<file path="config.mk">
export PLATFORM = asap7
export DESIGN_NAME = mem_port_ctrl
export DESIGN_NICKNAME = d
export VERILOG_FILES = /design/src/rtl/mem_port_ctrl.sv
export SDC_FILE = /design/constraint.sdc
export NUM_CORES = 1
export LEC_CHECK = 0
export BUFFER_PORTS_ARGS = -buffer_cell BUFx2_ASAP7_75t_R
export CORE_ASPECT_RATIO = 2
export CORE_MARGIN = 1
export CORE_UTILIZATION = 50
export CORNER = BC
export CTS_CLUSTER_SIZE = 24
export DETAILED_ROUTE_END_ITERATION = 6
export HOLD_SLACK_MARGIN = 3.0
export PLACE_DENSITY = 0.77
export SETUP_SLACK_MARGIN = 40.0
export SLEW_MARGIN = 10
export SYNTH_ARGS = -nofsm -noshare
export SYNTH_HDL_FRONTEND = slang
export SYNTH_SLANG_ARGS = --single-unit
</file>
<file path="constraint.sdc">
# times in ps, capacitances in fF
create_clock -name clock -period 190 [get_ports clock]
set_clock_uncertainty 15 [all_clocks]
set_input_delay 28.5 -clock clock [delete_from_list [all_inputs] [get_ports clock]]
set_output_delay 28.5 -clock clock [all_outputs]
set_load 5 [all_outputs]
</file>
<file path="src/rtl/mem_port_ctrl.sv">
// -----------------------------------------------------------------------------
// mem_port_ctrl
//
// Bridges a valid/ready request stream onto a single fixed-latency memory port
// and returns read data, in request order, through a small response FIFO.
// Writes are fire-and-forget. Reads are tracked by a READ_LATENCY-deep valid
// shift register. When a read's bit leaves the register, the memory data is
// pushed into the FIFO on that edge. Read credit is counted as queued
// responses plus reads still in flight, so the FIFO can never overflow.
//
// Optional feature: define MEM_PORT_BOUNDS_CHECK_EN to enable an address range
// check. A request at or above ADDR_LIMIT is still accepted, but it never
// reaches the memory port. It sets the sticky err flag. If it is a read, it
// returns 32'hDEAD_BEEF in order. Without the macro, every address goes
// through and err is tied to 0.
//
// Ports
//   clock      : clock; all state updates on its rising edge
//   rst        : synchronous, active-high reset
//   req_valid  : request present
//   req_ready  : request accepted this cycle when req_valid is high
//   req_we     : 1 = write, 0 = read
//   req_addr   : word address
//   req_wdata  : write data
//   rsp_valid  : read response available (FIFO not empty)
//   rsp_ready  : consumer takes the head response
//   rsp_rdata  : head response data
//   mem_en     : memory port enable
//   mem_we     : memory port write enable
//   mem_addr   : memory port address
//   mem_din    : memory port write data
//   mem_dout   : memory port read data, valid READ_LATENCY cycles after address
//   err        : sticky out-of-range flag
// -----------------------------------------------------------------------------
module mem_port_ctrl #(
  parameter int          READ_LATENCY = 2,
  parameter int          RSP_DEPTH    = 4,
  parameter logic [31:0] ADDR_LIMIT   = 32'h0000_4000
) (
  input  logic        clock,
  input  logic        rst,
  input  logic        req_valid,
  output logic        req_ready,
  input  logic        req_we,
  input  logic [31:0] req_addr,
  input  logic [31:0] req_wdata,
  output logic        rsp_valid,
  input  logic        rsp_ready,
  output logic [31:0] rsp_rdata,
  output logic        mem_en,
  output logic        mem_we,
  output logic [31:0] mem_addr,
  output logic [31:0] mem_din,
  input  logic [31:0] mem_dout,
  output logic        err
);

  localparam int          PW      = $clog2(RSP_DEPTH);
  localparam int          CW      = PW + 1;
  localparam logic [CW:0] DEPTH_V = (CW + 1)'(RSP_DEPTH);

  logic [READ_LATENCY-1:0] vld_q;
  logic [31:0]             fifo_mem [RSP_DEPTH];
  logic [PW-1:0]           wr_ptr_q;
  logic [PW-1:0]           rd_ptr_q;
  logic [CW-1:0]           count_q;
  logic [CW:0]             inflight;
  logic [CW:0]             used;
  logic                    fire;
  logic                    fire_rd;
  logic                    oob;
  logic                    push;
  logic                    pop;
  logic [31:0]             push_data;

  // Count the reads still in the latency pipe. They already own FIFO slots.
  // NOTE: every variable written in always_comb gets a default first, so no
  // path can leave it unassigned and infer a latch.
  always_comb begin
    inflight = '0;
    for (int i = 0; i < READ_LATENCY; i++) begin
      inflight = inflight + (CW + 1)'(vld_q[i]);
    end
  end

  assign used      = {1'b0, count_q} + inflight;
  assign req_ready = !rst && (req_we || (used < DEPTH_V));
  assign fire      = req_valid && req_ready;
  assign fire_rd   = fire && !req_we;

  assign mem_en    = fire && !oob;
  assign mem_we    = fire && req_we && !oob;
  assign mem_addr  = req_addr;
  assign mem_din   = req_wdata;

  assign push      = vld_q[READ_LATENCY-1];
  assign rsp_valid = !rst && (count_q != '0);
  assign pop       = rsp_valid && rsp_ready;
  assign rsp_rdata = fifo_mem[rd_ptr_q];

`ifdef MEM_PORT_BOUNDS_CHECK_EN
  // Out-of-range reads follow their own flag through the pipe. The poison
  // value then replaces the memory data at the same push slot, which keeps
  // the responses in order.
  logic [READ_LATENCY-1:0] oob_q;
  logic                    err_q;

  assign oob       = req_addr >= ADDR_LIMIT;
  assign push_data = oob_q[READ_LATENCY-1] ? 32'hDEAD_BEEF : mem_dout;
  assign err       = err_q && !rst;

  always_ff @(posedge clock) begin
    if (rst) begin
      oob_q <= '0;
      err_q <= 1'b0;
    end else begin
      oob_q[0] <= fire_rd && oob;
      for (int i = 1; i < READ_LATENCY; i++) begin
        oob_q[i] <= oob_q[i-1];
      end
      err_q <= err_q || (fire && oob);
    end
  end
`else
  assign oob       = 1'b0;
  assign push_data = mem_dout;
  assign err       = 1'b0;
`endif

  // NOTE: sequential state uses non-blocking assignments only, so every
  // register samples the pre-edge values of its neighbours.
  always_ff @(posedge clock) begin
    if (rst) begin
      vld_q    <= '0;
      wr_ptr_q <= '0;
      rd_ptr_q <= '0;
      count_q  <= '0;
    end else begin
      vld_q[0] <= fire_rd;
      for (int i = 1; i < READ_LATENCY; i++) begin
        vld_q[i] <= vld_q[i-1];
      end
      // Pointers are PW bits wide and RSP_DEPTH is a power of two, so they
      // wrap on their own.
      if (push) wr_ptr_q <= wr_ptr_q + 1'b1;
      if (pop)  rd_ptr_q <= rd_ptr_q + 1'b1;
      case ({push, pop})
        2'b10:   count_q <= count_q + 1'b1;
        2'b01:   count_q <= count_q - 1'b1;
        default: count_q <= count_q;
      endcase
    end
  end

  // NOTE: FIFO storage is deliberately not reset. Only the pointers and the
  // count define which entries are live, and this keeps the array mappable
  // to RAM.
  always_ff @(posedge clock) begin
    if (push && !rst) fifo_mem[wr_ptr_q] <= push_data;
  end

endmodule

</file>
==> results.md, run 1 <==
STA:
- In this run the tightest slew margin relative to its limit is 76.8%.
- The minimum setup slack in the final design is -75.6 ps.
- Hold is met by 5.51 ps.
- At the pin with the least slew margin, the transition time is 74.4 ps.
- The final number of hold-violating endpoints is 0.
- Timing would allow up to 3770 MHz.
- The total setup violations reported at the end of the flow is 152.
- Of the available clock period, the critical path in the final layout requires 140%.
- The max-slew violation count is 0.
- Setup repair after global routing could not meet its margin everywhere.
- For the finished layout, the period the worst path requires is 266 ps.

Place:
- The estimated wirelength of the detail-placed design is 1190 um.
- The placer congestion estimate is 0.533.
- The worst-case setup slack after placement is -10.7 ps.
- Input and output buffers added on the ports amount to 72.

Clock tree:
- TritonCTS built the clock tree.
- The root buffer cell is BUFx4.
- The TritonCTS sink count is 139.
- The count of H-tree levels built during CTS is 4.
- The TritonCTS buffer count is 17.
- The worst-skew pair later-pin latency is 62 ps.
- The clock-pin slew on the worst setup and hold paths is 12 ps.
- No sink is reached through more buffers than the 2 on the longest clock path.

Power:
- The peak supply drop is 9910 uV.
- The part of the power in the clock network is 34.8%.
- Net switching is 26.7% of the power.
- The internal power of the cells totals 2.59 mW.
- In this run, flip-flops and latches consume 38.9% of the power.
- The leakage power is 111 nW.
- The power per unit of standard cell area is 25,100 nW/um2.
- The net switching power figure is 940 uW.
- Power comes to 3.53 mW.
- Combinational logic burns 26.3% of the power.

Detailed routing:
- The antenna violation net count after detailed routing is 0.
- Wires add up to 2320 um.
- After detailed routing, the number of vias per cell comes to 6.49.
- The detailed-routing iteration count for the pre-antenna-repair pass is 3.
- Wire segments on M4 add up to 215 um in the final route.
- After detailed routing, the wire length on M2 is 715 um.
- In this run, the number of DRC markers left after iteration 0 of detailed routing was 159.
- The count of vias placed by the detailed router is 7,474.
- Summed over all nets, wire length on M3 after detailed routing comes to 1290 um.
- After detailed routing, the average wire length per cell comes to 2.01 um.
- In the routed design, unresolved DRC markers number 0.

Worst setup path:
- The worst-path cell with the longest stage delay is DFFHQNx3.
- The critical setup path kind is reg -> out.
- In this design, the largest share of critical-path delay is due to flip-flops.
- The startpoint identified for the worst register-to-register timing path is count_q[0].
- The capturing element type of the critical path is a primary output.
- In this run the worst path has a maximum fanout of 7.
- For the worst flop-to-flop path, the logic depth is 7.
- STA puts the critical path data arrival time at 222 ps.
- The slack of the worst reg-to-reg path is -12 ps.
- For the worst setup path, the data required time is 147 ps.
- The critical path goes through BUFx6f > BUFx12f > NAND2x1 > OA211x2 > AO21x2 > BUFx6f.
- The cell repeated most along the worst path is BUFx6f.
- The maximum cell stage delay along the critical path is 53 ps.
- Together, buffers and inverters on the worst path number 3.
- The startpoint kind of the worst setup timing path is a register.

Global route:
- For this run, global-route usage on M3 was measured as 25.8%.
- The layer with the highest usage is M3.
- The first global-routing pass estimated 3540 um of wire.
- The residual overflow from global routing is 0.
- The largest net degree at the start of global routing is 33.
- Global routing consumed, over all layers together, 11.1% of the routing resources.
- The fraction of M2 tracks used by global routing is 20.9%.
- The fraction of M4 tracks used by global routing is 3.29%.
- The number of global-route vias before repair is 7,027.

Floorplanning:
- The initial standard-cell utilization of the core is 50.4%.
- The number of standard-cell rows in the floorplan is 72.
- The die covers 253 um2.
- During I/O placement, the number of pins put on the boundary was 202.
- In this run the vertical extent of the chip is 21.5 um.
- The floorplan core area is 189 um2.
- The die extent in x is 11.8 um.

Finish:
- 0 antenna diodes ended up in the layout.
- The area taken by multi-input logic gates is 50.8 um2.
- The area growth from synthesis to final layout is 47.5%.
- The sequential cell area is 40.6 um2.
- The fraction of final layout cells sized beyond drive strength 1 is 55.7%.
- In the final design database the tool counted 1,096 nets.
- The number of filler cells placed in the layout is 735.

Synthesis:
- Sequential cells were found to cover 42.5% of the synthesized design area.
- In the synthesized netlist, the number of instances is 786.
- The number of distinct library cells after synthesis is 23.
- When the netlist entered floorplanning its net count stood at 887.
- The area of the mapped netlist is 95.3 um2.
- The average size of a mapped cell is 0.121 um2.
- The number of synthesized register bits is 139.
- For this run, the number of Yosys warnings is 1.

Min path:
- Along the worst hold path, the cell count comes to 5.
- The end point of the most critical hold path is fifo_mem[0][17].
- In this run the most critical hold path is launched from mem_dout[17].
- The worst min-delay path class is in -> reg.

Run status:
- The run finished, with violations left.
- The final reports fail on setup timing.

Job:
- Across the run, the number of max-cap violations was 0.
-- through the flow --
stage	utilization [%]	cells	cell area (um2)	setup TNS, ps
floorplan	-	786	105	0
global placement	56.5	920	107	-211
detailed placement	56.5	920	107	-240
CTS	73.0	1133	138	-2657
global route	74.4	1152	141	-3453
finish	74.4	1152	141	-2938
-- registers in the layout, summed over array words and instances (netlist names), named ones only --
name	cells
count_q	3
fifo_mem	128
rd_ptr_q	2
vld_q	2
wr_ptr_q	2
-- layer usage --
metal,vias up,share of wire (%)
M1,2893,-
M2,4002,31
M3,412,56
M4,111,9.3
M5,56,3.2
M6,0,1.0
M7,-,0
-- final cells by class --
cell class              instances  area share [%]
tie cells                       1          0.0311
clock inverters                 7           0.404
inverters                      70            2.24
clock buffers                  25            3.62
repair buffers                306            25.7
well taps                     144            2.99
multi-input cells             460            36.2
flip-flops and latches        139            28.9
-- kinds of logic after synthesis --
family,count (synthesis),share of synthesized area (%)
buffers and inverters,187,13.5
other,1,0.0459
adders and majority gates,1,0.138
and+or+nand+nor,219,20.2
xor gates and xnor gates,3,0.505
AOI/OAI and AO/OA,236,23.0
DFF,139,42.5
-- synthesized netlist by cell type, drive strengths merged --
master | count | area, um2
TIELO | 1 | 0.0437
INV | 70 | 3.06
OAI21 | 4 | 0.467
OR3 | 4 | 0.350
AO21 | 194 | 17.0
AO31 | 1 | 0.233
NAND2 | 34 | 2.97
AND3 | 10 | 0.889
OA211 | 35 | 4.08
OR4 | 1 | 0.102
AND4 | 2 | 0.204
DFFHQN | 139 | 40.5
OA21 | 2 | 0.204
NOR2 | 165 | 14.5
XOR2 | 3 | 0.481
BUF | 117 | 9.83
MAJ | 1 | 0.131
AND2 | 3 | 0.262
-- cells in the final DEF (no fill, tap or decap), types with 3 or more instances in the layout --
| master | count |
|---|---|
| AND3x1 | 4 |
| AND3x4 | 7 |
| AO21x1 | 162 |
| AO21x2 | 32 |
| BUFx10 | 17 |
| BUFx12f | 31 |
| BUFx16f | 4 |
| BUFx2 | 163 |
| BUFx24 | 4 |
| BUFx3 | 22 |
| BUFx4f | 17 |
| BUFx6f | 70 |
| DFFHQNx1 | 134 |
| DFFHQNx2 | 4 |
| INVx1 | 67 |
| INVx3 | 5 |
| INVx5 | 3 |
| NAND2x1 | 33 |
| NOR2x1 | 35 |
| NOR2x2 | 130 |
| OA211x2 | 35 |
| OAI21x1 | 4 |
| OR3x1 | 4 |
| XOR2x2 | 3 |
-- tightest hold or removal path, cell delays in order --
cell and delay [ps]:
BUFx2 10, BUFx2 12, BUFx2 12, BUFx2 15, AO21x1 15
-- how the worst max path moves through the flow --
stage	startpoint	to	cells after the start
3_3_place_gp	register	rsp_rdata[4]	5
4_1_cts	register	rsp_rdata[26]	6
3_5_place_dp	register	rsp_rdata[26]	5
6_report	register	rsp_rdata[15]	6
5_1_grt	register	rsp_rdata[26]	6
2_1_floorplan	vld_q[1]	mem_en	4
-- power by group through the flow --
| stage | registers [mW] | logic (mW) | clock network, mW |
|---|---|---|---|
| after CTS | 1.37 | 0.904 | 1.23 |
| after floorplan | 1.39 | 0.625 | 0 |
| after global routing | 1.38 | 0.958 | 1.27 |
| final | 1.37 | 0.926 | 1.23 |
| after global placement | 1.40 | 0.689 | 0 |
| after detailed placement | 1.40 | 0.692 | 0 |
-- what timing repair did --
| item | 4_1_cts | 5_1_grt |
|---|---|---|
| cloned | 35 | 0 |
| setup buffers | 23 | 14 |
| resized for setup | 241 | 30 |
| pin swaps | 16 | 9 |
| hold buffers | 123 | 5 |
| endpoints found under the setup margin | 167 | 171 |
| hold endpoints to repair | 139 | 14 |
No activity file was read; power rests on OpenSTA's default activity.
==> run 2, diff against run 1 <==
--- a/config.mk
+++ b/config.mk
@@ -13,7 +13,7 @@
 export CTS_CLUSTER_SIZE = 24
 export DETAILED_ROUTE_END_ITERATION = 6
 export HOLD_SLACK_MARGIN = 3.0
-export PLACE_DENSITY = 0.77
+export PLACE_DENSITY = 0.85
 export SETUP_SLACK_MARGIN = 40.0
 export SLEW_MARGIN = 10
 export SYNTH_ARGS = -nofsm -noshare
==> results.md, run 2 (synthesized netlist as in run 1, its figures left out) <==
Run status:
- The run finished, with violations left.
- The checks that failed: setup timing.

Finish:
- The register containing the most flip-flops in the final layout is fifo_mem.
- The largest registers in the layout are fifo_mem x128, count_q x3.
- The design area came to 139 um2 (-0.94%).
- Relative to the synthesized area, the layout overhead comes to 46.2%.
- The number of flip-flops in the largest register was 128 (unchanged).
- The number of nets in the finished design is 1,092 (-0.36%).
- The filler-free cell count of the finished design came to 1,148 (-0.35%).
- In the layout the commonest cells are 170 x BUFx2, 162 x AO21x1, 135 x DFFHQNx1.
- The number of filler cells placed in the layout is 718 (-2.3%).
- The number of antenna cells inserted is 0 (unchanged).
- The sequential cell area is 40.6 um2 (about the same).
- The fraction of final layout cells sized beyond drive strength 1 came to 55.6% (-0.077 points).
- The area taken by multi-input logic gates is 51.3 um2 (+0.92%).
- Leaving out fill and tap cells, the most frequent cell in the layout is BUFx2.
- The final core utilization came to 73.7% (-0.70 points).

Clock tree:
- The count of H-tree levels built during CTS is 4 (unchanged).
- The TritonCTS buffer count is 17 (unchanged).
- The worst-skew pair later-pin latency is 65 ps (+3 ps).
- TritonCTS built the clock tree.
- The TritonCTS sink count is 139 (unchanged).
- The maximum count of clock buffers along a single path is 2 (unchanged).
- The clock-pin slew on the worst setup and hold paths came to 13 ps (+2 ps).
- The tree is rooted in a BUFx4.

Place:
- The estimated wirelength of the detail-placed design is 1190 um (+0.70%).
- The placed cell area is 107 um2 (+0.35%).
- The count of input and output buffers is 72 (unchanged).
- The worst-case setup slack after placement is -21.2 ps (-10.4 ps).
- The placer congestion estimate is 0.514 (-3.6%).
- The number of cells after detailed placement was 921 (+0.11%).

STA:
- The max-slew violation count is 0 (unchanged).
- The final number of hold-violating endpoints came to 0 (unchanged).
- The minimum setup slack in the final design is -84.4 ps (-8.83 ps).
- Setup repair after global routing could not meet its margin everywhere.
- The aggregate negative setup slack is -2721 ps (+217 ps).
- The fmax is 3640 MHz (-3.2%).
- The transition time at the pin with the least slew margin came to 72.8 ps (-1.59 ps).
- The worst slew margin relative to its limit was 77.2% (+0.50 points).
- The total setup violations reported at the end of the flow is 42 (-72%).
- The final worst-path cycle share is 144% (+4.6 points).
- The hold slack is 3.55 ps (-1.96 ps).
- The time the final worst path needs with I/O delays and setup is 274 ps (+8.83 ps).

Detailed routing:
- The count of vias placed by the detailed router came to 7,624 (+2.0%).
- The number of design-rule violations left by the first detailed-router iteration came to 161 (+1.3%).
- The antenna violation net count after detailed routing is 0 (unchanged).
- The routed wire length is 2620 um (+13%).
- The detailed-routing iteration count for the pre-antenna-repair pass came to 4 (+1).
- The mean number of vias per cell is 6.64 (+2.4%).
- The number of design rule violations left after detail routing came to 0 (unchanged).
- The mean routed wirelength per cell was 2.28 um (+13%).

Worst setup path:
- The startpoint kind of the worst setup timing path is a register.
- The slowest stage of the critical path belongs to the cell DFFHQNx3.
- The capturing element type of the critical path is a primary output.
- The worst endpoint required time is 147 ps (about the same).
- The critical path goes through BUFx6f > BUFx12f > NAND2x1 > OA211x2 > AO21x2 > BUFx6f.
- The maximum cell stage delay along the critical path is 50 ps (-3 ps).
- The critical setup path kind is reg -> out.
- The cell repeated most along the worst path is BUFx6f.
- The worst path buffer plus inverter count was 3 (unchanged).
- The arrival time of data at the critical path endpoint came to 231 ps (+9 ps).
- The maximum fanout along the worst path came to 20 (+13).
- The kind of cell with the highest combined delay on the critical path is buffers and inverters.

Global route:
- The total track usage came to 12.7% (+1.5 points).
- The largest net degree at the start of global routing is 33 (unchanged).
- The global-route wire length before repair is 3970 um (+12%).
- The number of global-route vias before repair came to 7,528 (+7.1%).
- The residual overflow from global routing was 0 (unchanged).

Floorplanning:
- The area of the die is 253 um2 (unchanged).
- The die extent in x is 11.8 um (unchanged).
- The floorplan core area is 189 um2 (unchanged).
- The number of standard-cell rows in the floorplan is 72 (unchanged).
- The total I/O pin count came to 202 (unchanged).
- The initial standard-cell utilization of the core came to 50.4% (unchanged).
- The die boundary height is 21.5 um (unchanged).

Power:
- The power per unit of standard cell area is 25,600 nW/um2 (+2.2%).
- The leakage power is 110 nW (-0.80%).
- The overall power after layout is 3.57 mW (+1.2%).
- The peak supply drop came to 10,300 uV (+3.8%).

Min path:
- The worst min-delay path class is in -> reg.

Job:
- The max-cap violation count came to 0 (unchanged).
## run 2: cell types whose count changed in the layout (fill, tap and decap cells not counted), moves of 3 or more
cell     change
INVx6        +3
BUFx12f     -10
BUFx4f      -11
BUFx2        +7
## run 2: timing repair
action | CTS | global route
resized for setup | 222 | 11
endpoints found under the hold margin | 139 | 1
setup buffers | 20 | 10
setup endpoints to repair | 168 | 170
pin swaps | 24 | 11
hold buffers | 132 | 1
cloned | 31 | 1
## run 2: final cells by class
type,count,share of cell area (%)
Multi-Input combinational cell,462,36.8
Sequential cell,139,29.2
Timing Repair Buffer,300,24.6
Clock buffer,22,3.46
Tap cell,144,3.01
Inverter,70,2.24
Clock inverter,10,0.638
Tie cell,1,0.0314
## run 2: report_power, final
part / internal [mW] / total (mW) / leakage, nW / switching [mW]
logic: 0.558 / 0.942 / 86.2 / 0.384
clock network: 0.754 / 1.25 / 5.33 / 0.499
registers: 1.26 / 1.37 / 18.9 / 0.111
## run 2: path summary, 6_finish.rpt
path / start / cells past startpoint / endpoint / slack, ps
hold / removal: rsp_ready / 5 / count_q[0] / 4
setup reg to reg: count_q[0] / 7 / count_q[1] / -7
hold reg to reg: rd_ptr_q[1] / 2 / register / 37
setup / recovery: register / 6 / rsp_rdata[12] / -84
## run 2: per-layer routing
layer | share of wire (%) | vias up | wire length, um | global-route usage (%)
M5 | 4.2 | 48 | 110 | 3.76
M3 | 56 | 487 | 1470 | 30.2
M1 | - | 2889 | - | -
M6 | 0.53 | 0 | 14 | 0.922
M7 | 0 | - | 0 | 0
M2 | 29 | 4045 | 768 | 22.7
M4 | 9.5 | 155 | 250 | 3.52
## run 2: worst register-to-register path, stage by stage, from the launching register on
cell,delay (ps)
DFFHQNx1,42
BUFx3,19
AND3x4,21
BUFx6f,13
BUFx6f,12
OR4x1,29
OA211x2,27
AO21x1,16
==> run 3, diff against run 2 <==
--- a/config.mk
+++ b/config.mk
@@ -7,7 +7,7 @@
 export LEC_CHECK = 0
 export BUFFER_PORTS_ARGS = -buffer_cell BUFx2_ASAP7_75t_R
 export CORE_ASPECT_RATIO = 2
-export CORE_MARGIN = 1
+export CORE_MARGIN = 1.5
 export CORE_UTILIZATION = 50
 export CORNER = BC
 export CTS_CLUSTER_SIZE = 24
==> results.md, run 3 (synthesized netlist as in run 1, its figures left out) <==
Min path:
- The hold path startpoint is mem_dout[11].
- The worst hold path terminates at fifo_mem[3][11].
- The cell depth of the worst hold path is 5 (unchanged).
- The path class of the tightest hold or removal check is in -> reg.

Detailed routing:
- The antenna violation net count after detailed routing is 0 (unchanged).
- The count of vias placed by the detailed router is 7,824 (+2.6%).
- The mean routed wirelength per cell is 2.27 um (-0.43%).
- The number of design-rule violations left by the first detailed-router iteration is 95 (-41%).
- The number of design rule violations left after detail routing came to 0 (unchanged).
- The routed wire length is 2650 um (+1.2%).
- The mean number of vias per cell is 6.70 (+0.95%).
- The detailed-routing iteration count for the pre-antenna-repair pass is 4 (unchanged).

Job:
- The max-cap violation count is 0 (unchanged).

Clock tree:
- The clock-pin slew on the worst setup and hold paths is 13 ps (about the same).
- The TritonCTS clock tree is built.
- The TritonCTS sink count is 139 (unchanged).
- The worst-skew pair later-pin latency was 62 ps (-3 ps).
- The root buffer cell is BUFx4.
- The count of H-tree levels built during CTS was 4 (unchanged).
- The TritonCTS buffer count is 17 (unchanged).
- The maximum count of clock buffers along a single path came to 2 (unchanged).

STA:
- The max-slew violation count came to 0 (unchanged).
- The minimum setup slack in the final design was -77.5 ps (+6.90 ps).
- The worst slew margin relative to its limit is 69.5% (-7.8 points).
- The transition time at the pin with the least slew margin is 97.7 ps (+24.9 ps).
- The final worst-path cycle share is 141% (-3.6 points).
- The time the final worst path needs with I/O delays and setup is 268 ps (-6.90 ps).
- The fmax is 3740 MHz (+2.6%).
- The total setup violations reported at the end of the flow is 162 (+290%).
- Setup repair after global routing could not meet its margin everywhere.
- The final number of hold-violating endpoints is 0 (unchanged).

Power:
- The overall power after layout was 3.60 mW (+1.0%).
- The leakage power was 115 nW (+4.3%).
- The power per unit of standard cell area came to 25,200 nW/um2 (-1.7%).
- The peak supply drop is 10,600 uV (+3.1%).

Finish:
- The number of nets in the finished design was 1,113 (+1.9%).
- The number of flip-flops in the largest register is 128 (unchanged).
- The register containing the most flip-flops in the final layout is fifo_mem.
- The design area is 143 um2 (+2.7%).
- The fraction of final layout cells sized beyond drive strength 1 came to 56.5% (+0.91 points).
- The largest registers in the layout are fifo_mem x128, count_q x3.
- The number of filler cells placed in the layout came to 674 (-6.1%).
- The library cell used most frequently in the layout, excluding fill and tap cells, is BUFx2.
- The final core utilization is 76.8% (+3.1 points).
- The area growth from synthesis to layout is 50.1%.
- In the layout the commonest cells are 166 x BUFx2, 162 x AO21x1, 135 x DFFHQNx1.
- The number of antenna cells inserted is 0 (unchanged).

Worst setup path:
- The critical path depth in cells came to 6 (unchanged).
- The setup path with the least slack is of type reg -> out.
- The worst setup path is launched from a register.
- STA classifies the critical path endpoint as a primary output.
- Traced cell by cell, the critical path runs through BUFx12f > BUFx12f > NAND2x1 > OA211x2 > AO21x2 > BUFx6f.
- The slack of the worst reg-to-reg path is -16 ps (-9 ps).
- The maximum fanout along the worst path was 7 (-65%).
- The slowest stage of the critical path is the DFFHQNx3 cell.
- In this run the critical register-to-register path is captured at fifo_mem[1][7].
- The worst endpoint required time came to 147 ps (about the same).
- The worst path buffer plus inverter count came to 3 (unchanged).
- The maximum cell stage delay along the critical path is 54 ps (+4 ps).
- The kind of cell with the highest combined delay on the critical path is flip-flops.
- The cell count of the worst reg-to-reg path is 8 (+1).
- The arrival time of data at the critical path endpoint is 224 ps (-7 ps).
- Among the stages of the critical path, the cell type that occurs most often is BUFx12f.
- The worst reg2reg path startpoint is vld_q[1].

Floorplanning:
- The area of the die came to 287 um2 (+14%).
- The total I/O pin count is 202 (unchanged).
- The number of standard-cell rows in the floorplan is 71 (-1.4%).
- The die boundary height is 22.5 um (+4.6%).
- The initial standard-cell utilization of the core came to 51.2% (+0.71 points).
- The floorplan core area is 186 um2 (-1.4%).
- The die extent in x came to 12.8 um (+8.5%).

Global route:
- The number of global-route vias before repair is 7,568 (+0.53%).
- The global-route wire length before repair is 4000 um (+0.58%).
- The largest net degree at the start of global routing is 33 (unchanged).
- The residual overflow from global routing is 0 (unchanged).
- The total track usage came to 11.0% (-1.7 points).

Place:
- The count of input and output buffers was 72 (unchanged).
- The placer congestion estimate is 0.518 (+0.78%).
- The placed cell area is 106 um2 (-1.0%).
- The estimated wirelength of the detail-placed design is 1210 um (+1.7%).

Run status:
- The checks that failed: setup timing.
- The flow ran to the end, but the final reports show violations.
==> run 3: cell count changes in the layout (fill, tap and decap cells not counted), sizes merged <==
cell,previous run,this run
BUF,322,346
INV,80,76
AND3,13,14
==> run 3: worst max path at each step <==
stage             start            end
3_5_place_dp   register   rsp_rdata[4]
4_1_cts        register  rsp_rdata[16]
6_report       register   rsp_rdata[1]
3_3_place_gp   register   rsp_rdata[6]
5_1_grt        register   rsp_rdata[1]
2_1_floorplan  vld_q[1]         mem_en
==> run 3: layout make-up <==
cell class	instances	area, um2	area share [%]
clock buffer	26	5.45	3.81
multi-input combinational	463	51.5	36.0
timing repair buffer	320	37.7	26.4
tie	1	0.0437	0.0306
tap	142	4.14	2.89
clock inverter	6	0.467	0.326
sequential	139	40.6	28.4
inverter	70	3.16	2.21
==> run 3: timing repair <==
item | 4_1_cts | 5_1_grt
endpoints found under the hold margin | 139 | 3
endpoints found under the setup margin | 168 | 172
gates cloned | 43 | 2
resized for setup | 264 | 47
hold buffers | 130 | 2
setup buffers | 33 | 10
pin swaps | 47 | 19
==> run 3: report_power, final <==
part	internal [mW]	total [mW]	switching, mW
logic	0.558	0.945	0.387
registers	1.26	1.37	0.109
clock network	0.815	1.29	0.473
total	2.64	3.60	0.969
==> run 3: metal layers <==
metal | global-route usage [%] | wire [um]
M2 | 19.6 | 785
M3 | 26.5 | 1530
M4 | 2.53 | 216
M5 | 4.05 | 119
M6 | 0.174 | 2
M7 | 0 | 0
==> run 3: worst register-to-register path: cells and delay by family, from the launching register on <==
family,cells,stage delay (ps)
AND/OR/NAND/NOR,3,60
AO/OA/AOI/OAI,1,17
flip-flops,1,44
buffers and inverters,4,67
==> run 3: stage by stage <==
| stage | setup slack, ps | cells | setup TNS, ps | hold WS [ps] |
|---|---|---|---|---|
| CTS | -71.9 | 1153 | -2369 | 3.01 |
| global route | -82.5 | 1167 | -3894 | 3.50 |
| finish | -77.5 | 1167 | -3353 | 4.07 |
| global placement | -13.5 | 915 | -316 | 23.6 |
| floorplan | 16.5 | 786 | 0 | 14.2 |
| detailed placement | -14.1 | 915 | -347 | 23.9 |
